**src/rtl/farm_pkg.sv**
```systemverilog
// Shared farm actuator definitions: channel indices,
// per-channel FSM state encoding and default tick limits.
package farm_pkg;

  localparam int NCH    = 4;
  localparam int PUMP   = 0;
  localparam int HEATER = 1;
  localparam int COOLER = 2;
  localparam int LIGHT  = 3;

  localparam int DEF_MIN_ON_TICKS   = 4;
  localparam int DEF_MIN_OFF_TICKS  = 8;
  localparam int DEF_PUMP_MAX_TICKS = 30;
  localparam int DEF_CNT_W          = 6;

  typedef enum logic [1:0] {
    CH_OFF,
    CH_ON_MIN,
    CH_ON_HOLD,
    CH_OFF_MIN
  } ch_state_e;

endpackage

```
**src/rtl/actuator_guard_if.sv**
```systemverilog
// Guard bus: timebase, requests, override and fault clear
// in; guarded drives, lockout, pump fault and conflict out.
interface actuator_guard_if;
  import farm_pkg::*;

  logic           tick_en;
  logic [NCH-1:0] req;
  logic           override;
  logic           clear_fault;
  logic [NCH-1:0] act;
  logic [NCH-1:0] lockout;
  logic           pump_fault;
  logic           conflict;

  modport master (
    output tick_en, req, override, clear_fault,
    input  act, lockout, pump_fault, conflict
  );

  modport slave (
    input  tick_en, req, override, clear_fault,
    output act, lockout, pump_fault, conflict
  );

endinterface

```
**src/rtl/actuator_channel.sv**
```systemverilog
// One actuator: OFF/ON_MIN/ON_HOLD/OFF_MIN FSM + tick counter.
// Ports: clk, rst_n, tick_en, start, req, force_off -> act, lockout.
module actuator_channel
  import farm_pkg::*;
#(
  parameter int MIN_ON_TICKS  = DEF_MIN_ON_TICKS,
  parameter int MIN_OFF_TICKS = DEF_MIN_OFF_TICKS,
  parameter int CNT_W         = DEF_CNT_W
) (
  input  logic clk,
  input  logic rst_n,
  input  logic tick_en,
  input  logic start,
  input  logic req,
  input  logic force_off,
  output logic act,
  output logic lockout
);

  localparam logic [CNT_W-1:0] ON_LAST =
    CNT_W'(MIN_ON_TICKS - 1);
  localparam logic [CNT_W-1:0] OFF_LAST =
    CNT_W'(MIN_OFF_TICKS - 1);

  ch_state_e        state_q, state_d;
  logic [CNT_W-1:0] cnt_q, cnt_d;
  logic             act_q, act_d;
  logic             lock_q, lock_d;

  always_comb begin
    state_d = state_q;
    cnt_d   = cnt_q;
    if (tick_en && cnt_q != '1)
      cnt_d = cnt_q + 1'b1;
    unique case (state_q)
      CH_OFF:
        if (start) state_d = CH_ON_MIN;
      CH_ON_MIN:
        if (force_off)
          state_d = CH_OFF_MIN;
        else if (tick_en && cnt_q == ON_LAST)
          state_d = req ? CH_ON_HOLD : CH_OFF_MIN;
      CH_ON_HOLD:
        if (force_off || !req)
          state_d = CH_OFF_MIN;
      CH_OFF_MIN:
        if (tick_en && cnt_q == OFF_LAST)
          state_d = CH_OFF;
      default:
        state_d = CH_OFF;
    endcase
    // Tick on the entry edge itself is not counted.
    if (state_d != state_q)
      cnt_d = '0;
    act_d  = (state_d == CH_ON_MIN) ||
             (state_d == CH_ON_HOLD);
    lock_d = (state_d == CH_OFF_MIN);
  end

  always_ff @(posedge clk or negedge rst_n) begin
    if (!rst_n) begin
      state_q <= CH_OFF;
      cnt_q   <= '0;
      act_q   <= 1'b0;
      lock_q  <= 1'b0;
    end else begin
      state_q <= state_d;
      cnt_q   <= cnt_d;
      act_q   <= act_d;
      lock_q  <= lock_d;
    end
  end

  assign act     = act_q;
  assign lockout = lock_q;

endmodule

```
**src/rtl/actuator_guard.sv**
```systemverilog
// Guards four actuators: min on/off, heater/cooler exclusion,
// pump max runtime fault, override. Ports: clk, rst_n, bus.
module actuator_guard
  import farm_pkg::*;
#(
  parameter int MIN_ON_TICKS   = DEF_MIN_ON_TICKS,
  parameter int MIN_OFF_TICKS  = DEF_MIN_OFF_TICKS,
  parameter int PUMP_MAX_TICKS = DEF_PUMP_MAX_TICKS,
  parameter int CNT_W          = DEF_CNT_W
) (
  input logic             clk,
  input logic             rst_n,
  actuator_guard_if.slave bus
);

  localparam logic [CNT_W-1:0] RUN_LAST =
    CNT_W'(PUMP_MAX_TICKS - 1);

  logic [NCH-1:0]   ch_act, ch_lock;
  logic [NCH-1:0]   start, force_off;
  logic [CNT_W-1:0] run_q, run_d;
  logic             pump_max;
  logic             fault_q, fault_d;
  logic             conf_q, conf_d;
  logic             ovr;

  assign ovr = bus.override;

  always_comb begin
    run_d    = run_q;
    pump_max = 1'b0;
    if (!ch_act[PUMP])
      run_d = '0;
    else if (bus.tick_en) begin
      if (run_q == RUN_LAST)
        pump_max = 1'b1;
      if (run_q != '1)
        run_d = run_q + 1'b1;
    end
  end

  // Setting the fault beats a clear on the same edge.
  always_comb begin
    fault_d = fault_q;
    if (pump_max)
      fault_d = 1'b1;
    else if (bus.clear_fault)
      fault_d = 1'b0;
    conf_d = bus.req[HEATER] & bus.req[COOLER];
  end

  always_comb begin
    start = '0;
    start[PUMP] = bus.req[PUMP] & ~fault_q & ~ovr;
    start[HEATER] = bus.req[HEATER] &
                    ~bus.req[COOLER] &
                    ~ch_act[COOLER] & ~ovr;
    start[COOLER] = bus.req[COOLER] &
                    ~bus.req[HEATER] &
                    ~ch_act[HEATER] & ~ovr;
    start[LIGHT] = bus.req[LIGHT] & ~ovr;
    force_off = {NCH{ovr}};
    force_off[PUMP] = ovr | pump_max;
  end

  always_ff @(posedge clk or negedge rst_n) begin
    if (!rst_n) begin
      run_q   <= '0;
      fault_q <= 1'b0;
      conf_q  <= 1'b0;
    end else begin
      run_q   <= run_d;
      fault_q <= fault_d;
      conf_q  <= conf_d;
    end
  end

  for (genvar i = 0; i < NCH; i++) begin : g_ch
    actuator_channel #(
      .MIN_ON_TICKS (MIN_ON_TICKS),
      .MIN_OFF_TICKS(MIN_OFF_TICKS),
      .CNT_W        (CNT_W)
    ) u_ch (
      .clk      (clk),
      .rst_n    (rst_n),
      .tick_en  (bus.tick_en),
      .start    (start[i]),
      .req      (bus.req[i]),
      .force_off(force_off[i]),
      .act      (ch_act[i]),
      .lockout  (ch_lock[i])
    );
  end

  assign bus.act        = ch_act;
  assign bus.lockout    = ch_lock;
  assign bus.pump_fault = fault_q;
  assign bus.conflict   = conf_q;

endmodule
```
**src/flat_wrapper.sv**
```systemverilog
// flat-port wrapper written by rule: the top's interface ports become plain ports
module actuator_guard_flat import farm_pkg::*;
#(
  parameter int MIN_ON_TICKS   = DEF_MIN_ON_TICKS,
  parameter int MIN_OFF_TICKS  = DEF_MIN_OFF_TICKS,
  parameter int PUMP_MAX_TICKS = DEF_PUMP_MAX_TICKS,
  parameter int CNT_W          = DEF_CNT_W
)
  (clk, rst_n, bus_tick_en, bus_req, bus_override, bus_clear_fault, bus_act, bus_lockout, bus_pump_fault, bus_conflict);
  actuator_guard_if bus_i ();
  input logic clk;
  input logic rst_n;
  input wire logic [$bits(bus_i.tick_en)-1:0] bus_tick_en;
  input wire logic [$bits(bus_i.req)-1:0] bus_req;
  input wire logic [$bits(bus_i.override)-1:0] bus_override;
  input wire logic [$bits(bus_i.clear_fault)-1:0] bus_clear_fault;
  output wire logic [$bits(bus_i.act)-1:0] bus_act;
  output wire logic [$bits(bus_i.lockout)-1:0] bus_lockout;
  output wire logic [$bits(bus_i.pump_fault)-1:0] bus_pump_fault;
  output wire logic [$bits(bus_i.conflict)-1:0] bus_conflict;
  assign bus_i.tick_en = bus_tick_en;
  assign bus_i.req = bus_req;
  assign bus_i.override = bus_override;
  assign bus_i.clear_fault = bus_clear_fault;
  assign bus_act = bus_i.act;
  assign bus_lockout = bus_i.lockout;
  assign bus_pump_fault = bus_i.pump_fault;
  assign bus_conflict = bus_i.conflict;
  actuator_guard #(.MIN_ON_TICKS(MIN_ON_TICKS), .MIN_OFF_TICKS(MIN_OFF_TICKS), .PUMP_MAX_TICKS(PUMP_MAX_TICKS), .CNT_W(CNT_W)) u_core (.clk(clk), .rst_n(rst_n), .bus(bus_i));
endmodule
```
**config.mk**
```make
export PLATFORM = ihp-sg13g2
export DESIGN_NAME = actuator_guard_flat
export DESIGN_NICKNAME = d
export VERILOG_FILES = /design/src/rtl/farm_pkg.sv /design/src/rtl/actuator_guard_if.sv /design/src/rtl/actuator_channel.sv /design/src/rtl/actuator_guard.sv /design/src/flat_wrapper.sv
export SDC_FILE = /design/constraint.sdc
export NUM_CORES = 1
export LEC_CHECK = 0
export ABC_CLOCK_PERIOD_IN_PS = 2800
export BUFFER_PORTS_ARGS = -buffer_cell sg13g2_buf_2
export CORE_MARGIN = 25
export CORE_UTILIZATION = 33
export CTS_CLUSTER_SIZE = 6
export DETAILED_ROUTE_END_ITERATION = 10
export GPL_ROUTABILITY_DRIVEN = 0
export GPL_TIMING_DRIVEN = 0
export PLACE_DENSITY = 0.48
export SLEW_MARGIN = 20
export SYNTH_ARGS = -nofsm -noshare
export SYNTH_HDL_FRONTEND = slang
export SYNTH_HIERARCHICAL = 1
export SYNTH_SLANG_ARGS = --single-unit
```
**constraint.sdc**
```tcl
create_clock -name clk -period 2.8 [get_ports clk]
set_input_delay 0.42 -clock clk [delete_from_list [all_inputs] [get_ports clk]]
set_output_delay 0.42 -clock clk [all_outputs]
set_load 0.01 [all_outputs]
```
**Word level (Yosys, flattened, before mapping)**

Cells that the tools add are included.

- Add/subtract/negate cells: 5
- Equality and inequality tests: 44
- Muxes and demuxes: 44
- Bitwise logic cells: 17
- Reduce and logical (&&, ||, !) cells: 34

Operators with widths:

| cell | count |
|---|---|
| 6-bit two-way mux | 11 |
| 2-bit two-way mux | 20 |
| 2-bit equality test, second input constant | 16 |
| 2-bit case mux with 4 select lines | 4 |
| 6-bit by 1-bit adder with 6-bit output, second input constant | 5 |
| 6-bit inequality test, second input constant | 5 |
| 6-bit by 2-bit equality test with 1-bit output, second input constant | 4 |
| 6-bit by 3-bit equality test with 1-bit output, second input constant | 4 |
| 2-bit by 1-bit equality test with 1-bit output, second input constant | 8 |
| 1-bit logical AND | 12 |
| 1-bit AND | 10 |
| 2-bit nonzero test | 5 |
| 1-bit two-way mux | 9 |
| 2-bit zero test | 4 |
| 1-bit logical OR | 8 |
| 2-bit inequality test | 4 |
| 6-bit by 5-bit equality test with 1-bit output, second input constant | 1 |
| 1-bit NOT | 6 |
| 1-bit zero test | 4 |
| 2-bit by 1-bit inequality test with 1-bit output, second input constant | 1 |
| 2-bit inequality test, second input constant | 1 |
| 2-bit AND reduction | 1 |
| 1-bit OR | 1 |

- Flip-flop bits (word level): 48
- Output and inout bits: 10
- Logic and storage cells: 163

**Depth between registers and ports, before layout**

- Word-level depth: 10
- Mapped depth: 8
- Mapped depth without buffers: 8

**Hierarchy**

Netlist, hierarchy kept.

Modules (own cells, without submodules):

| module | instances | cells each | area an instance (um^2) |
|---|---|---|---|
| actuator_channel | 4 | 59 | 914.5 |
| actuator_guard | 1 | 45 | 756.6 |

**Least setup slack after synthesis**

No wires, ideal clock.

- Path kind: input to register
- Start: input port bus_tick_en
- End: register u_core.g_ch[0].u_ch.act_q
- Setup time: 0.125 ns
- Arrival: 1.131 ns
- Required time: 2.675 ns
- Path slack: 1.543 ns
- Cell stages on the path: 8
- Cell sequence: nand2_1 > nor4_2 > a21o_1 > nor2b_1 > nand3_1 > a21oi_1 > o21ai_1 > xor2_1

- Longest elaborated chain between the ends: 8

Ends and longest elaborated chain:

| item | RTL line | RTL |
|---|---|---|
| start, declared | flat_wrapper.sv:13 | `input wire logic [$bits(bus_i.tick_en)-1:0] bus_tick_en;` |
| 1-bit two-way mux (*) | actuator_guard.sv:34 | `else if (bus.tick_en) begin` |
| 1-bit two-way mux (*) | actuator_guard.sv:32 | `if (!ch_act[PUMP])` |
| 1-bit OR (*) | actuator_guard.sv:63 | `force_off[PUMP] = ovr \| pump_max;` |
| named net u_core.force_off[0] | actuator_guard.sv:20 | `logic [NCH-1:0] start, force_off;` |
| 1-bit logical OR | actuator_channel.sv:44 | `if (force_off \|\| !req)` |
| 2-bit two-way mux | actuator_channel.sv:44 |  |
| 2-bit case mux with 4 select lines (*) | actuator_channel.sv:35 | `unique case (state_q)` |
| named net u_core.g_ch[0].u_ch.state_d[0] | actuator_channel.sv:25 | `ch_state_e state_q, state_d;` |
| 2-bit by 1-bit equality test with 1-bit output / 2-bit equality test (equally long branches) | actuator_channel.sv:55, actuator_channel.sv:56 |  |
| 1-bit logical OR (*) | actuator_channel.sv:55 | `act_d = (state_d == CH_ON_MIN) \|\|` |
| named net u_core.g_ch[0].u_ch.act_d | actuator_channel.sv:27 | `logic act_q, act_d;` |
| end signal, assigned | actuator_channel.sv:69 | `act_q <= act_d;` |
| end, declared | actuator_channel.sv:27 |  |

Mark *: on every way through the listed nets, which the timed path passes. The rest lies on a longest branch.
A chain may end at the register's enable or synchronous reset.

**Worst setup path in the final report**

Ends and elaborated chain as after synthesis.

==> out/summary.txt <==
crit path time final -> 1.671 ns
Least-Margin Pin Slew -> 0.2643 ns
list of most frequent post-synthesis cells -> dfrbpq_1 (48), nor2_1 (30), a21oi_1 (29), inv_1 (29), nor3_1 (25)
hold crit path type -> register to register
Top Ports -> 19
Final WS setup -> 1.129 ns
worst path arrival time -> 1.78 ns
Metal4 Resource Use GR -> 0
cells along the critical path -> buf_2 > buf_1 > buf_1 > nand2_1 > nor4_2 > a21o_1 > nor2b_1 > nand3_1 > a21oi_1 > o21ai_1 > xor2_1
Remaining DRCs -> 0
CP endpoint kind -> register
fraction of layout cells with a size suffix above 1 -> 0.1173
leakage -> 527.4 nW
Area after DPL -> 0.004694 mm^2
die area -> 0.02744 mm^2
status -> finished clean
fin cells -> 324
root buffer cell -> buf_4
Syn Inst Count -> 281
design area -> 0.004824 mm^2
area leader, netlist -> dfrbpq_1
initial antenna violation count -> 0
Die Y -> 165.7 um
worst slack at placement -> 0.8445 ns
ys flop type -> dfrbpq_1
most common cell in the netlist -> dfrbpq_1
WS Path Type -> primary input to register
Final Max Tran Viols -> 0
max incr delay on CP -> 0.19 ns
slowest cell on the critical path -> buf_1
clock latency on the worst-skew pair -> 0.23 ns
vias in the first global route -> 2177
Net Count, Synth -> 290
Setup Skew -> 0.004959 ns
pwr dens -> 416.8 mW/mm^2
Antenna Nets Post-Route -> 0
Max clock buf depth -> 2
half-perimeter wire length after placement -> 5429 um
Antenna diodes -> 0
unrepaired setup endpoints after global routing -> no
GRT Util Overall -> 0.03853
Required @ worst endpoint -> 2.90 ns
utilization after layout -> 0.3693
Num CTS Buffers -> 9
CTS tree -> built
Layout area overhead -> 9.289%
CP dominant cell by count -> buf_1
MaxCap Viol Count -> 0
count of input and output buffers -> 18
die width -> 165.7 um
largest cells by area after synthesis -> dfrbpq_1 (53%), a21oi_1 (6.0%), nor3_1 (5.1%), nor2_1 (4.9%), o21ai_1 (4.5%)
register area -> 0.002351 mm^2
clock tree sinks -> 48
area of the multi-input gates -> 0.001905 mm^2
Peak VDD IR -> 0.004381 V
max_slew headroom -> 0.8946
fin crit share -> 0.5967
Netlist cell types -> 23
detailed-route via count -> 1974
dpl cells -> 315
Synth Register Bits -> 48
grt total ovfl -> 0
Metal2 Usage GRT -> 0.08945
initial core utilization -> 0.3379
post-CTS resize count -> 0
Power Total -> 2.011 mW
Clk pin slew, worst setup/hold paths -> 0.04 ns
Well Taps -> 0
CP max FO -> 8
core box area -> 0.01306 mm^2
number of DRC markers in iteration 0 -> 112
Metal3 global-route usage -> 0.06693
H-tree levels -> 3
final setup vio count -> 0
row count -> 30
Fillers -> 857
largest net degree at the start of global routing -> 9
Post-Syn Area per Cell -> 15.71 um^2
GR peak layer -> Metal2
first-pass GRT wire length -> 12410 um
WL/cell -> 22.36 um
DRT Pass-1 Iters -> 4
Layout Nets -> 335
sequential share of the synthesized area -> 0.5327
Post-CTS Setup Bufs -> 0
hold-fix buffers at CTS -> 0
share of the synthesized area in the top cell type -> 0.5327
Mapped Area -> 0.004414 mm^2
Total Wirelength -> 7245 um
vias per cell -> 6.093
max-fanout violation count -> 0
Peak Freq -> 598.6 MHz
yosys warns -> 8
WHS -> 0.2821 ns
setup TNS -> 0 ns
Worst Setup Start Kind -> primary input
Final Hold Viols -> 0
-- layer usage --
metal   vias up  wire [um]
Metal5        -          0
Metal4        0         73
Metal3        8       3512
Metal2      876       3660
Metal1     1090          -
-- cells by family (layout without fill, tap and decap cells) --
kind of cell / count (synthesis) / count (layout) / share of synthesized area
XOR/XNOR: 4 / 4 / 0.01315
AND/OR/NAND/NOR: 146 / 146 / 0.3050
flip-flops: 48 / 48 / 0.5327
AO/OA/AOI/OAI: 54 / 54 / 0.1134
buffers and inverters: 29 / 72 / 0.03576
-- final timing paths --
path                            cells after the start                     from                       to  slack, ns
worst min register to register                      2  u_core/g_ch[0].u_ch/act          u_core/run_q[1]       0.28
worst max-delay path                               11              bus_tick_en  u_core/g_ch[0].u_ch/act       1.13
worst min-delay path                                2  u_core/g_ch[0].u_ch/act          u_core/run_q[1]       0.28
worst max register to register                      8          u_core/run_q[3]  u_core/g_ch[0].u_ch/act       1.45
min in group asynchronous                           2                    rst_n  u_core/g_ch[2].u_ch/act       0.54
max in group asynchronous                           3                    rst_n      u_core/bus.conflict       1.96
-- sequential cells by signal, indices dropped and copies added, names as in the netlist --
| signal | cells |
|---|---|
| u_core/g_ch.u_ch/cnt_q | 24 |
| u_core/g_ch.u_ch/state_q | 8 |
| u_core/run_q | 6 |
| u_core/g_ch.u_ch/act | 4 |
| u_core/g_ch.u_ch/lockout | 4 |
| u_core/bus.conflict | 1 |
| u_core/bus.pump_fault | 1 |
-- placed cells by master (no fill, tap or decap), types with 2 or more instances in the layout --
cell type / Yosys / routed
dfrbpq_1: 48 / 48
nor2_1: 30 / 30
inv_1: 29 / 29
a21oi_1: 29 / 29
nor3_1: 25 / 25
nand2_1: 22 / 22
o21ai_1: 22 / 22
buf_2: 0 / 18
buf_1: 0 / 16
nand3_1: 14 / 14
nor2b_1: 10 / 10
buf_4: 0 / 9
nand4_1: 9 / 9
and2_1: 8 / 8
and3_1: 7 / 7
nand2b_1: 6 / 6
nor3_2: 4 / 4
and3_2: 4 / 4
xor2_1: 4 / 4
a21o_1: 3 / 3
nor4_1: 2 / 2
-- critical path, delay by kind of cell --
kind / cells / cell delay, ns
AO/OA/AOI/OAI: 3 / 0.40
AND/OR/NAND/NOR: 4 / 0.37
XOR/XNOR: 1 / 0.14
buffers and inverters: 3 / 0.44
-- area by class of cell --
| class | instances | share of cell area |
|---|---|---|
| inverter | 29 | 0.03272 |
| clock buffer | 9 | 0.02708 |
| sequential | 48 | 0.4874 |
| timing repair buffer | 34 | 0.05792 |
| multi-input combinational | 204 | 0.3949 |
-- report_power, final --
group,internal [mW],switching [mW]
combinational,0.185,0.240
clock,0.118,0.143
sequential,1.21,0.114
(Power assumes the default switching activity.)
